===== src/rtl/conv_window_gen.sv =====
// 3x3 sliding window over three aligned row taps, with column/row tracking for valid/row/frame flags.
// Latency: window and flags are registered, 1 cycle after the newest column is accepted; en=0 stalls all state.
module conv_window_gen #(
    parameter int DATA_W = 8,
    parameter int COL_W  = 9,
    parameter int ROW_W  = 9
) (
    input  logic                clk,
    input  logic                rst_n,
    input  logic                en,
    input  logic [COL_W-1:0]    col,
    input  logic [ROW_W-1:0]    row,
    input  logic [DATA_W-1:0]   in_top,
    input  logic [DATA_W-1:0]   in_mid,
    input  logic [DATA_W-1:0]   in_bot,
    output logic [9*DATA_W-1:0] win,
    output logic                win_valid,
    output logic                row_end,
    output logic                frame_end
);

    logic [9*DATA_W-1:0] win_q, win_d;
    logic [COL_W-1:0]    col_cnt_q, col_cnt_d;
    logic [ROW_W-1:0]    row_cnt_q, row_cnt_d;
    logic                win_valid_q, win_valid_d;
    logic                row_end_q, row_end_d;
    logic                frame_end_q, frame_end_d;
    logic                last_col, last_row;

    always_comb begin
        last_col    = (col_cnt_q == col - COL_W'(1));
        last_row    = (row_cnt_q == row - ROW_W'(1));
        win_d       = win_q;
        col_cnt_d   = col_cnt_q;
        row_cnt_d   = row_cnt_q;
        // Flags use the pre-increment position of the pixel being accepted.
        win_valid_d = en && (col_cnt_q >= COL_W'(2)) && (row_cnt_q >= ROW_W'(2));
        row_end_d   = en && last_col;
        frame_end_d = en && last_col && last_row;
        if (en) begin
            for (int r = 0; r < 3; r++) begin
                win_d[DATA_W*(3*r)   +: DATA_W] = win_q[DATA_W*(3*r+1) +: DATA_W];
                win_d[DATA_W*(3*r+1) +: DATA_W] = win_q[DATA_W*(3*r+2) +: DATA_W];
            end
            win_d[DATA_W*2 +: DATA_W] = in_top;
            win_d[DATA_W*5 +: DATA_W] = in_mid;
            win_d[DATA_W*8 +: DATA_W] = in_bot;
            if (last_col) begin
                col_cnt_d = '0;
                row_cnt_d = last_row ? '0 : row_cnt_q + ROW_W'(1);
            end else begin
                col_cnt_d = col_cnt_q + COL_W'(1);
            end
        end
    end

    always_ff @(posedge clk or negedge rst_n) begin
        if (!rst_n) begin
            win_q       <= '0;
            col_cnt_q   <= '0;
            row_cnt_q   <= '0;
            win_valid_q <= 1'b0;
            row_end_q   <= 1'b0;
            frame_end_q <= 1'b0;
        end else begin
            win_q       <= win_d;
            col_cnt_q   <= col_cnt_d;
            row_cnt_q   <= row_cnt_d;
            win_valid_q <= win_valid_d;
            row_end_q   <= row_end_d;
            frame_end_q <= frame_end_d;
        end
    end

    assign win       = win_q;
    assign win_valid = win_valid_q;
    assign row_end   = row_end_q;
    assign frame_end = frame_end_q;

endmodule


===== config.mk =====
export PLATFORM = ihp-sg13g2
export DESIGN_NAME = conv_window_gen
export DESIGN_NICKNAME = d
export VERILOG_FILES = /design/src/rtl/conv_window_gen.sv
export SDC_FILE = /design/constraint.sdc
export NUM_CORES = 1
export LEC_CHECK = 0
export BUFFER_PORTS_ARGS = -buffer_cell sg13g2_buf_4
export CORE_ASPECT_RATIO = 1.2
export CORE_MARGIN = 22
export CORE_UTILIZATION = 40
export CTS_CLUSTER_DIAMETER = 40
export DETAILED_ROUTE_END_ITERATION = 8
export GPL_TIMING_DRIVEN = 0
export PLACE_DENSITY = 0.64
export REMOVE_ABC_BUFFERS = 1
export SYNTH_ARGS = -nofsm -noshare
export SYNTH_HDL_FRONTEND = slang
export SYNTH_SLANG_ARGS = --single-unit

===== constraint.sdc =====
create_clock -name clk -period 1.55 [get_ports clk]
set_clock_uncertainty 0.15 [all_clocks]
set_input_delay 0.0775 -clock clk [delete_from_list [all_inputs] [get_ports clk]]
set_output_delay 0.0775 -clock clk [all_outputs]
set_load 0.05 [all_outputs]

===== ihp-sg13g2_excerpts/config.mk =====
# From ihp-sg13g2/config.mk (excerpt)
# The design's config.mk overrides what is set with ?=.
export DONT_USE_CELLS += \
sg13g2_lgcp_1 \
sg13g2_sighold \
sg13g2_slgcp_1 \
sg13g2_dfrbp_2
export CORE_MARGIN ?= 17.5
export PLACE_DENSITY ?= 0.65
export MIN_ROUTING_LAYER    ?= Metal2
export MAX_ROUTING_LAYER    ?= Metal5

===== ihp-sg13g2_excerpts/tech.lef =====
# From ihp-sg13g2/lef/sg13g2_tech.lef (excerpt)
LAYER Metal2
  TYPE ROUTING ;
  DIRECTION VERTICAL ;
  PITCH 0.48 ;
  WIDTH 0.20 ;
END Metal2
LAYER Metal3
  TYPE ROUTING ;
  DIRECTION HORIZONTAL ;
  PITCH 0.42 ;
  WIDTH 0.20 ;
END Metal3
LAYER Metal4
  TYPE ROUTING ;
  DIRECTION VERTICAL ;
  PITCH 0.48 ;
  WIDTH 0.20 ;
END Metal4
LAYER Metal5
  TYPE ROUTING ;
  DIRECTION HORIZONTAL ;
  PITCH 0.42 ;
  WIDTH 0.20 ;
END Metal5
# From ihp-sg13g2/lef/sg13g2_stdcell.lef (excerpt)
SITE CoreSite
  CLASS CORE ;
  SIZE 0.48 BY 3.78 ;
END CoreSite

===== ihp-sg13g2_excerpts/setRC.tcl =====
# From ihp-sg13g2/setRC.tcl (excerpt)
# Resistance in kohm and capacitance in pF, per um of wire. Final timing uses extracted values instead.
set_layer_rc -layer Metal2 -resistance 2.53519E-03 -capacitance 1.69121E-04
set_layer_rc -layer Metal3 -resistance 1.54329E-03 -capacitance 1.82832E-04
set_layer_rc -layer Metal4 -resistance 6.31424E-04 -capacitance 1.66454E-04
set_layer_rc -layer Metal5 -resistance 6.84051E-04 -capacitance 8.57431E-05
set_wire_rc -signal -resistance 2.07259E-03 -capacitance 1.73072E-04
set_wire_rc -clock -resistance 2.48603E-03 -capacitance 1.44812E-04

===== ihp-sg13g2_excerpts/cells.lib =====
/* An excerpt, not the whole library; the values are those that the flow read. It holds, for a
   selection of cell families, the type with the most instances after synthesis of run 1. Some cells
   of the worst setup path after synthesis of run 1 are included. Delay tables are given for some
   arcs of that path, cut to the rows and columns near its slews and loads. Of an arc's conditions,
   only those that set its delay on the path are kept. Other cells, attributes and tables are
   omitted. */
/* ihp-sg13g2/lib/sg13g2_stdcell_typ_1p20V_25C.lib */
library (sg13g2_stdcell_typ_1p20V_25C) {
  delay_model : table_lookup;
  capacitive_load_unit (1,pf);
  leakage_power_unit : "1pW";
  time_unit : "1ns";
  voltage_unit : "1V";
  nom_temperature : 25;
  nom_voltage : 1.2;
  operating_conditions (sg13g2_stdcell_typ_1p20V_25C) {
    process : 1;
    temperature : 25;
    voltage : 1.2;
  }
  lu_table_template (TIMING_DELAY_7x7ds1) {
    variable_1 : input_net_transition;
    variable_2 : total_output_net_capacitance;
  }
  cell (sg13g2_buf_2) {
    area : 9.072;
    pin (X) {
      direction : "output";
      function : "A";
      timing () {
        related_pin : "A";
        timing_sense : positive_unate;
        timing_type : combinational;
        cell_fall (TIMING_DELAY_7x7ds1) {
          index_1 ("0.0186, 0.0966, 0.174");
          index_2 ("0.001, 0.0468, 0.078");
          values ( \
            "0.0610477, 0.122568, 0.157706", \
            "0.0973287, 0.160149, 0.195372", \
            "0.121182, 0.185907, 0.221283" \
          );
        }
      }
    }
    pin (A) {
      direction : "input";
      capacitance : 0.00261926;
    }
  }
  cell (sg13g2_dfrbpq_1) {
    area : 48.9888;
    cell_leakage_power : 510.516;
    pin (Q) {
      direction : "output";
      function : "IQ";
    }
    pin (CLK) {
      direction : "input";
      capacitance : 0.00276968;
    }
    pin (D) {
      direction : "input";
      capacitance : 0.00141962;
    }
    pin (RESET_B) {
      direction : "input";
      capacitance : 0.00508666;
    }
    ff (IQ,IQN) {
      clear : "RESET_B'";
      clocked_on : "CLK";
      next_state : "D";
    }
  }
  cell (sg13g2_mux2_1) {
    area : 18.144;
    cell_leakage_power : 246.339;
    pin (X) {
      direction : "output";
      function : "(!S*A0)+(S*A1)";
      timing () {
        related_pin : "S";
        timing_sense : negative_unate;
        timing_type : combinational;
        when : "(A0 * !A1)";
        cell_fall (TIMING_DELAY_7x7ds1) {
          index_1 ("0.0186, 0.0966, 0.174, 0.3294");
          index_2 ("0.001, 0.0234, 0.039");
          values ( \
            "0.138607, 0.204684, 0.240811", \
            "0.171992, 0.237997, 0.274246", \
            "0.193266, 0.259153, 0.295551", \
            "0.223782, 0.289763, 0.326061" \
          );
        }
      }
    }
    pin (A0) {
      direction : "input";
      capacitance : 0.00278055;
    }
    pin (A1) {
      direction : "input";
      capacitance : 0.00288461;
    }
    pin (S) {
      direction : "input";
      capacitance : 0.00505031;
    }
  }
  cell (sg13g2_nand3_1) {
    area : 9.072;
    cell_leakage_power : 87.1848;
    pin (Y) {
      direction : "output";
      function : "!(A*B*C)";
      timing () {
        related_pin : "A";
        timing_sense : negative_unate;
        timing_type : combinational;
        cell_fall (TIMING_DELAY_7x7ds1) {
          index_1 ("0.0186, 0.0966");
          index_2 ("0.001, 0.0234, 0.039");
          values ( \
            "0.0439296, 0.180243, 0.273306", \
            "0.0694206, 0.217081, 0.310674" \
          );
        }
      }
      timing () {
        related_pin : "B";
        timing_sense : negative_unate;
        timing_type : combinational;
        cell_rise (TIMING_DELAY_7x7ds1) {
          index_1 ("0.0186, 0.0966");
          index_2 ("0.001, 0.0234");
          values ( \
            "0.0295372, 0.0930953", \
            "0.057047, 0.136423" \
          );
        }
      }
    }
    pin (A) {
      direction : "input";
      capacitance : 0.00287977;
    }
    pin (B) {
      direction : "input";
      capacitance : 0.00300949;
    }
    pin (C) {
      direction : "input";
      capacitance : 0.00297917;
    }
  }
  cell (sg13g2_nor2_1) {
    area : 7.2576;
    cell_leakage_power : 82.9235;
    pin (Y) {
      direction : "output";
      function : "!(A+B)";
    }
    pin (A) {
      direction : "input";
      capacitance : 0.00304068;
    }
    pin (B) {
      direction : "input";
      capacitance : 0.00291906;
    }
  }
  cell (sg13g2_nor3_1) {
    area : 9.072;
    pin (Y) {
      direction : "output";
      function : "!(A+B+C)";
      timing () {
        related_pin : "B";
        timing_sense : negative_unate;
        timing_type : combinational;
        cell_rise (TIMING_DELAY_7x7ds1) {
          index_1 ("0.0186, 0.0966, 0.174");
          index_2 ("0.001, 0.0234, 0.039");
          values ( \
            "0.0713288, 0.270165, 0.406929", \
            "0.0964829, 0.298894, 0.436026", \
            "0.112423, 0.325133, 0.462346" \
          );
        }
      }
    }
    pin (A) {
      direction : "input";
      capacitance : 0.00301098;
    }
    pin (B) {
      direction : "input";
      capacitance : 0.00302226;
    }
    pin (C) {
      direction : "input";
      capacitance : 0.00289876;
    }
  }
  cell (sg13g2_or4_1) {
    area : 14.5152;
    pin (X) {
      direction : "output";
      function : "(A+B+C+D)";
      timing () {
        related_pin : "A";
        timing_sense : positive_unate;
        timing_type : combinational;
        cell_fall (TIMING_DELAY_7x7ds1) {
          index_1 ("0.0186, 0.0966");
          index_2 ("0.001, 0.0234, 0.039");
          values ( \
            "0.186325, 0.273292, 0.314355", \
            "0.21251, 0.299456, 0.341238" \
          );
        }
      }
      timing () {
        related_pin : "B";
        timing_sense : positive_unate;
        timing_type : combinational;
        cell_fall (TIMING_DELAY_7x7ds1) {
          index_1 ("0.0186, 0.0966, 0.174");
          index_2 ("0.001, 0.0234");
          values ( \
            "0.181325, 0.268258", \
            "0.207851, 0.294941", \
            "0.227657, 0.315357" \
          );
        }
      }
    }
    pin (A) {
      direction : "input";
      capacitance : 0.00258785;
    }
    pin (B) {
      direction : "input";
      capacitance : 0.00249715;
    }
    pin (C) {
      direction : "input";
      capacitance : 0.00246439;
    }
    pin (D) {
      direction : "input";
      capacitance : 0.00238229;
    }
  }
}

# --- Cells and area after synthesis of run 1, for the excerpt's cell types ---
synth_cell_usage:
  columns: ["cell", "count", "total_area_um2"]
  rows:
  - ["dfrbpq_1", 93, 4556.0]
  - ["mux2_1", 75, 1360.8]
  - ["nand3_1", 22, 199.6]
  - ["nor2_1", 22, 159.7]
  - ["nor3_1", 5, 45.4]
  - ["or4_1", 3, 43.5]
  - ["buf_2", 1, 9.1]
  - ["types not in the excerpt (25)", 127, 1375.3]
  - ["all cells", 348, 7749.3]

# --- Slew, load and delay along the worst setup path after synthesis of run 1 ---
# Ideal clock, no wire load.
synth_launch:
  path_kind: "in2reg"
  input_arrival_ns: 0.0775
synth_path_arcs:
  columns: ["cell", "pins", "edges", "input_slew_ns", "fanout", "load_pF", "arc_delay_ns", "out_arrival_ns"]
  rows:
  - ["or4_1", "A -> X", "fall -> fall", 0.0000, 1, 0.0026, 0.1862, 0.2637]
  - ["buf_2", "A -> X", "fall -> fall", 0.0407, 6, 0.0196, 0.0965, 0.3602]
  - ["nor3_1", "B -> Y", "fall -> rise", 0.0433, 1, 0.0051, 0.1159, 0.4761]
  - ["mux2_1", "S -> X", "rise -> fall", 0.1062, 1, 0.0025, 0.1789, 0.6550]
  - ["or4_1", "B -> X", "fall -> fall", 0.0345, 1, 0.0084, 0.2156, 0.8706]
  - ["buf_8", "A -> X", "fall -> fall", 0.0594, 9, 0.0318, 0.0934, 0.9640]
  - ["buf_8", "A -> X", "fall -> fall", 0.0287, 10, 0.0289, 0.0777, 1.0417]
  - ["nand3_1", "B -> Y", "fall -> rise", 0.0267, 1, 0.0029, 0.0380, 1.0796]
  - ["nand3_1", "A -> Y", "rise -> fall", 0.0593, 1, 0.0014, 0.0600, 1.1396]
synth_capture:
  arrival_time_ns: 1.1396
  t_required_ns: 1.2734
  setup_slack_ns: 0.1337

==> results of run 1 <==
==> metrics by stage <==
stage / hold slack [ns] / setup WS (ns) / TNS [ns] / std cells
final: 0.03977 / 0.03259 / 0 / 550
after CTS: 0.03452 / 0.008167 / 0 / 538
after floorplan: 0.01065 / 0.1019 / 0 / 333
after global routing: 0.05953 / -0.07275 / -0.7117 / 550
after global placement: 0.1227 / -0.2005 / -2.887 / 452
after detailed placement: 0.1232 / -0.2657 / -3.889 / 489
==> kinds of logic after synthesis <==
| logic type | count (synthesis) | share of synthesized area [%] |
|---|---|---|
| buf+inv | 23 | 2.505 |
| xor+xnor | 21 | 3.934 |
| mux | 75 | 17.56 |
| flops | 93 | 58.79 |
| compound gates | 28 | 3.910 |
| simple gates | 108 | 13.30 |
==> worst max-delay path: cells and delay by family (launching register included) <==
| family | cells | cell delay (ns) |
|---|---|---|
| xor gates and xnor gates | 1 | 0.12 |
| muxes | 2 | 0.30 |
| buffers and inverters | 2 | 0.19 |
| and+or+nand+nor | 3 | 0.40 |
| DFF | 1 | 0.21 |
==> report_power, final <==
part / internal [mW] / switching [mW]
sequential: 3.68 / 0.212
combinational: 0.706 / 0.890
clock: 1.55 / 0.710
==> state kept, by name (all words and copies together), names as in the netlist <==
| name | cells |
|---|---|
| win | 72 |
| col_cnt_q | 9 |
| row_cnt_q | 9 |
| frame_end | 1 |
| row_end | 1 |
| win_valid | 1 |
==> cells in the mapped netlist (5+ instances only) <==
| master | count |
|---|---|
| sg13g2_nand3_1 | 22 |
| sg13g2_nor3_1 | 5 |
| sg13g2_inv_1 | 8 |
| sg13g2_and2_1 | 6 |
| sg13g2_nand4_1 | 12 |
| sg13g2_nand2_1 | 8 |
| sg13g2_nor4_1 | 7 |
| sg13g2_o21ai_1 | 16 |
| sg13g2_a221oi_1 | 6 |
| sg13g2_xnor2_1 | 14 |
| sg13g2_buf_1 | 11 |
| sg13g2_nor2b_1 | 7 |
| sg13g2_mux2_1 | 75 |
| sg13g2_dfrbpq_1 | 93 |
| sg13g2_nor2_1 | 22 |
| sg13g2_xor2_1 | 7 |
==> timing repair <==
| item | CTS | global route |
|---|---|---|
| pin swaps | 5 | 22 |
| setup buffers | 3 | 12 |
| hold buffers | 26 | 0 |
| hold endpoints to repair | 25 | 0 |
| gates resized for setup | 14 | 19 |
| endpoints found under the setup margin | 19 | 20 |
==> area by class of cell <==
cell class / count / area [µm²] / area share, %
clock buffer: 17 / 749.3 / 6.783
clock inverter: 3 / 16.33 / 0.1478
inverter: 8 / 43.55 / 0.3942
multi-input combinational: 232 / 3039 / 27.51
sequential: 93 / 4567 / 41.34
timing repair buffer: 197 / 2633 / 23.83
==> routing by layer <==
layer	vias up	share of wire (%)
Metal5	-	0
Metal4	0	1.5
Metal3	58	45
Metal2	1495	53
Metal1	1736	-
==> how the worst min path moves through the flow <==
stage,slack [ns],cells after the start,end
5_1_grt,0.06,4,win_valid$_DFF_PN0_
4_1_cts,0.03,5,frame_end$_DFF_PN0_
2_1_floorplan,0.01,2,win_valid$_DFF_PN0_
3_5_place_dp,0.12,2,win[46]$_DFFE_PN0P_
3_3_place_gp,0.12,2,win[66]$_DFFE_PN0P_
6_report,0.04,4,win_valid$_DFF_PN0_
==> results.txt, run 1 <==
----------------------------------------------------
[Yosys]
  Post-synthesis cell type with the largest combined area ... sg13g2_dfrbpq_1
  Dominant synthesized flop cell ... sg13g2_dfrbpq_1
  Gate Count Post-Synth ... 348
  Synth warnings ... 1
  Biggest area contributors in the synthesized netlist ... sg13g2_dfrbpq_1, sg13g2_mux2_1, sg13g2_xnor2_1
  Number of unique standard cell types used by synthesis ... 32
  Flop and latch count out of synthesis ... 93
  Synthesized cell area ... 7749 µm²
  Seq/Total Area, Yosys ... 58.79%
  Average instance area after synthesis ... 22.27 µm²
  Share of the synthesized area in the top cell type ... 58.79%

[Setup path]
  Ordered list of cells on the worst path ... xnor2_1, mux2_1, mux2_1, or4_1, buf_8, buf_16, nand3_1, nand3_1
  Data arrival time of the critical path ... 1.53 ns
  Crit end category ... register
  Startpoint of the lowest-slack register-to-register path ... row_cnt_q[8]$_DFFE_PN0P_
  Critical path type ... register to register
  Category of the worst setup path launch point ... register
  Highest net fanout along the worst path ... 8
  Cell depth of the worst flop-to-flop path ... 8
  Capturing point of the worst reg2reg path ... row_cnt_q[7]$_DFFE_PN0P_
  Data required time at the worst endpoint ... 1.56 ns
  Setup slack on the worst flop-to-flop path ... 0.03 ns
  Capture point of the worst path ... row_cnt_q[7]$_DFFE_PN0P_
  Crit-path slowest cell ... sg13g2_or4_1
  Critical Path Max Stage Delay ... 0.27 ns
  Critical Path Source ... row_cnt_q[8]$_DFFE_PN0P_

[STA]
  RSZ-0062 raised after global routing ... yes
  Portion of the clock cycle consumed by the worst path in the final layout ... 97.90%
  Count of endpoints failing setup in the final report ... 0
  Relative slew slack ... 87.89%
  Number of hold violations in the final report ... 0
  Final Max Slew Viols ... 0
  Maximum clock frequency ... 659.0 MHz
  Max-fanout violation count ... 1
  Actual transition at the worst max-transition pin ... 0.3036 ns
  Shortest clock period the worst path allows after layout ... 1.517 ns

[Floorplanning]
  Floorplan die width ... 171.1 µm
  Effective utilization at floorplan ... 40.45%
  Die Y-Extent ... 196.5 µm
  Site Rows ... 40
  Core area ... 19160 µm²
  Die Footprint ... 33610 µm²
  Top-Level Pins ... 120
  Tap cells ... 0

[Status]
  Violations in the final reports ... fanout limit
  Status ... finished, violations left

[Route]
  DRC viols ... 0
  Starting DRC count in detailed routing ... 104
  First-pass detailed-route iteration total ... 4
  Via count ... 3289
  Metal3 wire length ... 7.394 mm
  Routed Wire Length ... 16.34 mm
  Routed Metal4 length ... 245 µm
  Wire length on Metal2 ... 8.698 mm
  Antenna Nets Post-Route ... 0
  Vias per inst ... 5.980
  Per-cell routed wire length ... 29.71 µm

[Power]
  Total power of the final layout ... 7.749 mW
  P_leak ... 617.1 nW
  Worst-case vdd ir drop ... 0.007268 V
  Pwr/cell area ... 701.4 nW/µm²

[Place]
  HPWL after DPL ... 12.41 mm
  Placed Area ... 9595 µm²
  Count of buffers inserted at the top-level ports ... 119
  Routability-driven placement congestion ratio ... 0.5628

[GRT]
  GRT overflow ... 0
  Wire length of the first global-routing pass ... 24.47 mm
  Number of global-route vias before repair ... 3414
  Global-route track usage on Metal4 ... 0%
  Initial antenna violation count ... 0
  Busiest layer in global routing ... Metal2
  Metal2 Usage GRT ... 16.56%
  GR Layer Usage Metal3 ... 10.04%
  Maximum number of pins on one net before global-route repair ... 17
  Overall routing resource usage ... 6.483%

[Cells and area]
  Commonest non-fill, non-tap cell in the layout ... sg13g2_buf_4
  Final Cell Area ... 11050 µm²
  Number of nets in the finished design ... 594
  Antenna Cells ... 0
  Top library cells by usage in the layout, fill and taps aside ... sg13g2_buf_4, sg13g2_dfrbpq_1, sg13g2_mux2_1
  Area growth from synthesis to final layout ... 42.57%
  Share of post-route cells with drive strength above 1 ... 30.18%
  Layout fillers ... 941
  Final Util ... 57.66%

[Flow run]
  Max-Cap Viols ... 0

[Clock network]
  Number of levels the H-tree was split into ... 4
  Worst-skew pair later-pin latency ... 0.29 ns
  Buffer type at the clock tree root ... sg13g2_buf_8
  Clock tree from TritonCTS ... done
  Number of buffers created by CTS ... 17
  Max Buffers Root-to-Sink ... 2
  TritonCTS sink count ... 93
  Reg clk slew, reported paths ... 0.03 ns

[Hold path]
  Worst min-delay path startpoint ... en
  Min-Delay Path Class ... primary input to register

----------------------------------------------------
Power figures use the tool's default switching activity.
==> run 2, diff against run 1 <==
--- a/config.mk
+++ b/config.mk
@@ -12,7 +12,7 @@
 export CTS_CLUSTER_DIAMETER = 40
 export DETAILED_ROUTE_END_ITERATION = 8
 export GPL_TIMING_DRIVEN = 0
-export PLACE_DENSITY = 0.64
+export PLACE_DENSITY = 0.66
 export REMOVE_ABC_BUFFERS = 1
 export SYNTH_ARGS = -nofsm -noshare
 export SYNTH_HDL_FRONTEND = slang
==> constraint.sdc (replaced) <==
create_clock -name clk -period 1.25 [get_ports clk]
set_clock_uncertainty 0.15 [all_clocks]
set_input_delay 0.0625 -clock clk [delete_from_list [all_inputs] [get_ports clk]]
set_output_delay 0.0625 -clock clk [all_outputs]
set_load 0.05 [all_outputs]
==> results.txt, run 2 (synthesized netlist as in run 1, its figures left out) <==
----------------------------------------------------
[Setup path]
  Crit end category ... register
  Ordered list of cells on the worst path ... xnor2_1, or3_1, and3_1, or4_1, buf_8, nor3_2, buf_8, nor2_1
  Most repeated library cell on the critical path ... sg13g2_buf_8
  Crit-path slowest cell ... sg13g2_or4_1
  Data arrival time of the critical path ... 1.49 ns
  Setup slack on the worst flop-to-flop path ... -0.21 ns
  Category of the worst setup path launch point ... register
  Data required time at the worst endpoint ... 1.28 ns
  Critical Path Max Stage Delay ... 0.22 ns
  Highest net fanout along the worst path ... 8
  Critical path type ... register to register

[Floorplanning]
  Tap cells ... 0
  Site Rows ... 40
  Die Footprint ... 33610 µm²
  Floorplan die width ... 171.1 µm
  Core area ... 19160 µm²
  Top-Level Pins ... 120
  Die Y-Extent ... 196.5 µm
  Effective utilization at floorplan ... 40.45%

[GRT]
  Wire length of the first global-routing pass ... 26.58 mm
  GRT overflow ... 0
  Initial antenna violation count ... 0
  Maximum number of pins on one net before global-route repair ... 17
  Overall routing resource usage ... 7.042%
  Number of global-route vias before repair ... 3616

[Route]
  Via count ... 3326
  Wire length on Metal2 ... 8.990 mm
  First-pass detailed-route iteration total ... 4
  Routed Metal4 length ... 308 µm
  Antenna Nets Post-Route ... 0
  Starting DRC count in detailed routing ... 127
  Vias per inst ... 6.036
  Routed Wire Length ... 17.04 mm
  Per-cell routed wire length ... 30.92 µm
  Metal3 wire length ... 7.741 mm
  DRC viols ... 0

[Flow run]
  Max-Cap Viols ... 0

[STA]
  Shortest clock period the worst path allows after layout ... 1.462 ns
  Actual transition at the worst max-transition pin ... 0.2482 ns
  Number of hold violations in the final report ... 0
  Final WS setup ... -0.2117 ns
  RSZ-0062 raised after global routing ... yes
  Worst Hold Slack ... 0.005627 ns
  Count of endpoints failing setup in the final report ... 20
  Relative slew slack ... 90.10%
  Max-fanout violation count ... 1
  Portion of the clock cycle consumed by the worst path in the final layout ... 116.9%
  Final Max Slew Viols ... 0
  Maximum clock frequency ... 684.1 MHz

[Clock network]
  Worst-skew pair later-pin latency ... 0.29 ns
  Reg clk slew, reported paths ... 0.03 ns
  Number of levels the H-tree was split into ... 4
  TritonCTS sink count ... 93
  Buffer type at the clock tree root ... sg13g2_buf_8
  Max Buffers Root-to-Sink ... 2
  Clock tree from TritonCTS ... done
  Number of buffers created by CTS ... 17

[Place]
  Count of buffers inserted at the top-level ports ... 119
  Number of placed instances with taps included ... 490
  Routability-driven placement congestion ratio ... 0.5620
  HPWL after DPL ... 12.80 mm

[Cells and area]
  Antenna Cells ... 0
  Share of post-route cells with drive strength above 1 ... 31.58%
  Number of nets in the finished design ... 595
  Layout fillers ... 945
  Number of standard cells in the layout, taps in and fillers out ... 551
  Area growth from synthesis to final layout ... 42.68%
  Top library cells by usage in the layout, fill and taps aside ... sg13g2_buf_4, sg13g2_dfrbpq_1, sg13g2_mux2_1
  Commonest non-fill, non-tap cell in the layout ... sg13g2_buf_4
  Number of flip-flops in the largest register ... 72
  Final Util ... 57.71%

[Hold path]
  Min-Delay Path Class ... primary input to register

[Power]
  P_leak ... 615.0 nW
  Pwr/cell area ... 870.4 nW/µm²
  Worst-case vdd ir drop ... 0.01809 V

[Status]
  Violations in the final reports ... fanout limit, setup timing
  Status ... finished, violations left

----------------------------------------------------
==> run 2: through the flow <==
stage	cell area (µm²)	total power, mW	TNS, ns	setup WS, ns
finish	11060	9.624	-3.462	-0.2117
global route	11060	9.960	-5.535	-0.3141
CTS	11060	9.694	-3.284	-0.2035
detailed placement	9602	6.709	-15.12	-0.5399
global placement	9326	6.631	-8.906	-0.5229
floorplan	7599	5.900	-3.388	-0.1981
==> run 2: path summary, 6_finish.rpt <==
| path | to | startpoint | depth (start not counted) |
|---|---|---|---|
| max | col_cnt_q[0]$_DFFE_PN0P_ | col_cnt_q[4]$_DFFE_PN0P_ | 8 |
| min | win[44]$_DFFE_PN0P_ | en | 3 |
| max reg2reg | col_cnt_q[0]$_DFFE_PN0P_ | col_cnt_q[4]$_DFFE_PN0P_ | 8 |
| min reg2reg | win[52]$_DFFE_PN0P_ | win[52]$_DFFE_PN0P_ | 1 |
| max in group asynchronous | row_cnt_q[6]$_DFFE_PN0P_ | rst_n | 5 |
| min in group asynchronous | win[42]$_DFFE_PN0P_ | rst_n | 3 |
==> run 2: cell type report <==
cell class / instances / area (µm²) / share of cell area, %
Sequential cell: 93 / 4574 / 41.37
Multi-Input combinational cell: 232 / 3043 / 27.52
Timing Repair Buffer: 198 / 2629 / 23.78
Clock buffer: 17 / 749.3 / 6.777
Inverter: 8 / 45.36 / 0.4102
Clock inverter: 3 / 16.33 / 0.1477
==> run 2: worst max-delay path, delay by kind of cell (launching register included) <==
| kind | cells | cell delay, ns |
|---|---|---|
| AND/OR/NAND/NOR | 5 | 0.65 |
| buffers and inverters | 2 | 0.22 |
| flip-flops | 1 | 0.21 |
| XOR/XNOR | 1 | 0.13 |
==> run 2: metal layers <==
| metal | vias up | GRT usage [%] | part of all wire (%) |
|---|---|---|---|
| Metal3 | 63 | 10.84 | 45 |
| Metal1 | 1739 | - | - |
| Metal2 | 1524 | 18.08 | 53 |
| Metal4 | 0 | 0 | 1.8 |
| Metal5 | - | 0 | 0 |
==> run 2: what timing repair did <==
item                                    4_1_cts  5_1_grt
gates resized for setup                      39        1
pin swaps                                    27        0
hold buffers                                 25        0
endpoints found under the setup margin       28       20
setup buffers                                17        0
hold endpoints to repair                     26        0
==> run 2: power breakdown <==
| part | internal [mW] | switching [mW] |
|---|---|---|
| Sequential | 4.57 | 0.260 |
| Clock | 1.92 | 0.900 |
| Combinational | 0.865 | 1.11 |
==> run 3, diff against run 2 <==
--- a/config.mk
+++ b/config.mk
@@ -5,10 +5,12 @@
 export SDC_FILE = /design/constraint.sdc
 export NUM_CORES = 1
 export LEC_CHECK = 0
+export ABC_AREA = 1
 export BUFFER_PORTS_ARGS = -buffer_cell sg13g2_buf_4
 export CORE_ASPECT_RATIO = 1.2
 export CORE_MARGIN = 22
 export CORE_UTILIZATION = 40
+export CTS_BUF_LIST = sg13g2_buf_8
 export CTS_CLUSTER_DIAMETER = 40
 export DETAILED_ROUTE_END_ITERATION = 8
 export GPL_TIMING_DRIVEN = 0
==> results.txt, run 3 <==
----------------------------------------------------
[STA]
  Relative slew slack ... 89.16%
  Maximum clock frequency ... 678.4 MHz
  Worst Hold Slack ... 0.05227 ns
  Final Max Slew Viols ... 0
  Max-fanout violation count ... 1
  Final WS setup ... -0.2240 ns
  Summed negative setup slack over all endpoints ... -2.917 ns
  Portion of the clock cycle consumed by the worst path in the final layout ... 117.9%
  RSZ-0062 raised after global routing ... yes
  Number of hold violations in the final report ... 0
  Actual transition at the worst max-transition pin ... 0.2718 ns
  Count of endpoints failing setup in the final report ... 19
  Shortest clock period the worst path allows after layout ... 1.474 ns

[Route]
  DRC viols ... 0
  Routed Wire Length ... 15.69 mm
  Via count ... 3219
  Per-cell routed wire length ... 26.59 µm
  First-pass detailed-route iteration total ... 4
  Antenna Nets Post-Route ... 0
  Starting DRC count in detailed routing ... 65
  Vias per inst ... 5.456

[Hold path]
  Min-Delay Path Class ... primary input to register
  Hold path cells ... 4

[Yosys]
  Share of the synthesized area in the top cell type ... 58.68%
  Number of unique standard cell types used by synthesis ... 29
  Top cells by count, synth ... sg13g2_dfrbpq_1, sg13g2_mux2_1, sg13g2_nand2_1
  Flop and latch count out of synthesis ... 93
  Synth warnings ... 1
  Biggest area contributors in the synthesized netlist ... sg13g2_dfrbpq_1, sg13g2_mux2_1, sg13g2_nand2_1
  Gate Count Post-Synth ... 389
  Dominant synthesized flop cell ... sg13g2_dfrbpq_1
  Synthesized cell area ... 7764 µm²
  Post-synthesis cell type with the largest combined area ... sg13g2_dfrbpq_1
  Most frequent cell after synthesis ... sg13g2_dfrbpq_1
  Average instance area after synthesis ... 19.96 µm²
  Seq/Total Area, Yosys ... 58.68%

[Clock network]
  Buffer type at the clock tree root ... sg13g2_buf_8
  Clock tree from TritonCTS ... done
  Max Buffers Root-to-Sink ... 2
  Number of levels the H-tree was split into ... 4
  Reg clk slew, reported paths ... 0.03 ns
  TritonCTS sink count ... 93
  Worst-skew pair later-pin latency ... 0.23 ns
  Number of buffers created by CTS ... 17

[Setup path]
  Category of the worst setup path launch point ... register
  Top Family by Delay on Critical Path ... simple AND/OR/NAND/NOR gates
  Ordered list of cells on the worst path ... xnor2_1, nor2b_2, nor2_2, nand2_2, nor2_2, nand2_2, nor2_2, nand2_2, nor2b_2, buf_2, buf_8, nand2_2, nand2_1, nor2b_1
  Data arrival time of the critical path ... 1.43 ns
  Data required time at the worst endpoint ... 1.21 ns
  Critical path type ... register to register
  Cell depth of the worst flop-to-flop path ... 14
  Critical Path Max Stage Delay ... 0.19 ns
  Most repeated library cell on the critical path ... sg13g2_nand2_2
  Cell count along the critical path ... 14
  Highest net fanout along the worst path ... 8
  Crit end category ... register
  Count of buffer and inverter cells on the critical path ... 2
  Crit-path slowest cell ... sg13g2_dfrbpq_2

[GRT]
  Initial antenna violation count ... 0
  Number of global-route vias before repair ... 3408
  Maximum number of pins on one net before global-route repair ... 17
  Overall routing resource usage ... 6.371%
  Wire length of the first global-routing pass ... 24.06 mm
  GRT overflow ... 0

[Cells and area]
  Number of standard cells in the layout, taps in and fillers out ... 590
  Antenna Cells ... 0
  Area growth from synthesis to final layout ... 38.61%
  Top library cells by usage in the layout, fill and taps aside ... sg13g2_buf_4, sg13g2_dfrbpq_1, sg13g2_mux2_1
  Share of post-route cells with drive strength above 1 ... 30.85%
  Final Cell Area ... 10760 µm²
  Number of flip-flops in the largest register ... 72
  Commonest non-fill, non-tap cell in the layout ... sg13g2_buf_4
  Final Util ... 56.16%
  Number of nets in the finished design ... 634

[Floorplanning]
  Effective utilization at floorplan ... 40.52%
  Floorplan die width ... 171.2 µm
  Top-Level Pins ... 120
  Die Y-Extent ... 196.6 µm
  Die Footprint ... 33660 µm²
  Site Rows ... 40
  Tap cells ... 0
  Core area ... 19160 µm²

[Status]
  Violations in the final reports ... fanout limit, setup timing
  Status ... finished, violations left

[Power]
  Internal power of the cells ... 6.361 mW
  Sw Share ... 23.90%
  Pwr/cell area ... 776.9 nW/µm²
  Net load switching power ... 1.998 mW
  P_leak ... 619.8 nW
  Comb pwr share ... 22.2%
  Total power of the final layout ... 8.360 mW
  Share of total power in sequential cells ... 57.2%
  Part of the power in the clock network ... 20.6%
  Worst-case vdd ir drop ... 0.01353 V

[Place]
  Placed Area ... 9602 µm²
  Number of placed instances with taps included ... 528
  Routability-driven placement congestion ratio ... 0.5637
  Count of buffers inserted at the top-level ports ... 119
  Pre-CTS setup slack ... -0.6757 ns
  HPWL after DPL ... 12.09 mm

[Flow run]
  Max-Cap Viols ... 0

----------------------------------------------------
==> run 3: cell type report <==
class,count,area [µm²]
Clock buffer,17,401.0
Clock inverter,3,16.33
Fill cell,978,8399
Inverter,29,165.1
Multi-Input combinational cell,255,3006
Sequential cell,93,4563
Timing Repair Buffer,193,2609
==> run 3: per-layer routing <==
metal / wire length, µm / track usage [%]
Metal5: 0 / 0
Metal2: 8296 / 15.41
Metal3: 7329 / 10.56
Metal4: 61 / 0
==> run 3: tightest hold or removal path: cells and delay by family <==
kind,cells,cell delay [ns]
AND/OR/NAND/NOR,2,0.12
buffers and inverters,2,0.20
==> run 3: final timing paths <==
path                                                from                       end  slack, ns
worst max-delay path            col_cnt_q[8]$_DFFE_PN0P_  row_cnt_q[2]$_DFFE_PN0P_      -0.22
worst min-delay path                                  en  col_cnt_q[0]$_DFFE_PN0P_       0.05
worst max register to register  col_cnt_q[8]$_DFFE_PN0P_  row_cnt_q[2]$_DFFE_PN0P_      -0.22
worst min register to register       win[71]$_DFFE_PN0P_       win[71]$_DFFE_PN0P_       0.16
max in group asynchronous                          rst_n       win[39]$_DFFE_PN0P_       0.17
min in group asynchronous                          rst_n       win[59]$_DFFE_PN0P_       0.19
==> run 3: repair_timing <==
item                                   CTS  global route
hold buffers                            24             0
setup endpoints to repair               20            21
endpoints found under the hold margin   24             0
gates resized for setup                 21            19
pin swaps                                9            11
setup buffers                           15             4
cloned                                   0             0
==> run 3: cells by family after synthesis <==
group                     Yosys count  share of synthesized area (%)
DFF                                93                          58.68
AOI/OAI and AO/OA                  12                          1.472
buffers and inverters              41                          3.622
xor gates and xnor gates           17                          3.178
muxes                              70                          16.36
and+or+nand+nor                   156                          16.69
==> run 3: power by group through the flow <==
stage / Combinational [mW] / Sequential, mW / Clock, mW
6_report: 1.86 / 4.78 / 1.72
5_1_grt: 1.98 / 4.82 / 1.88
4_1_cts: 1.84 / 4.78 / 1.77
3_5_place_dp: 1.73 / 4.82 / 0
3_3_place_gp: 1.70 / 4.81 / 0
2_1_floorplan: 0.488 / 5.30 / 0
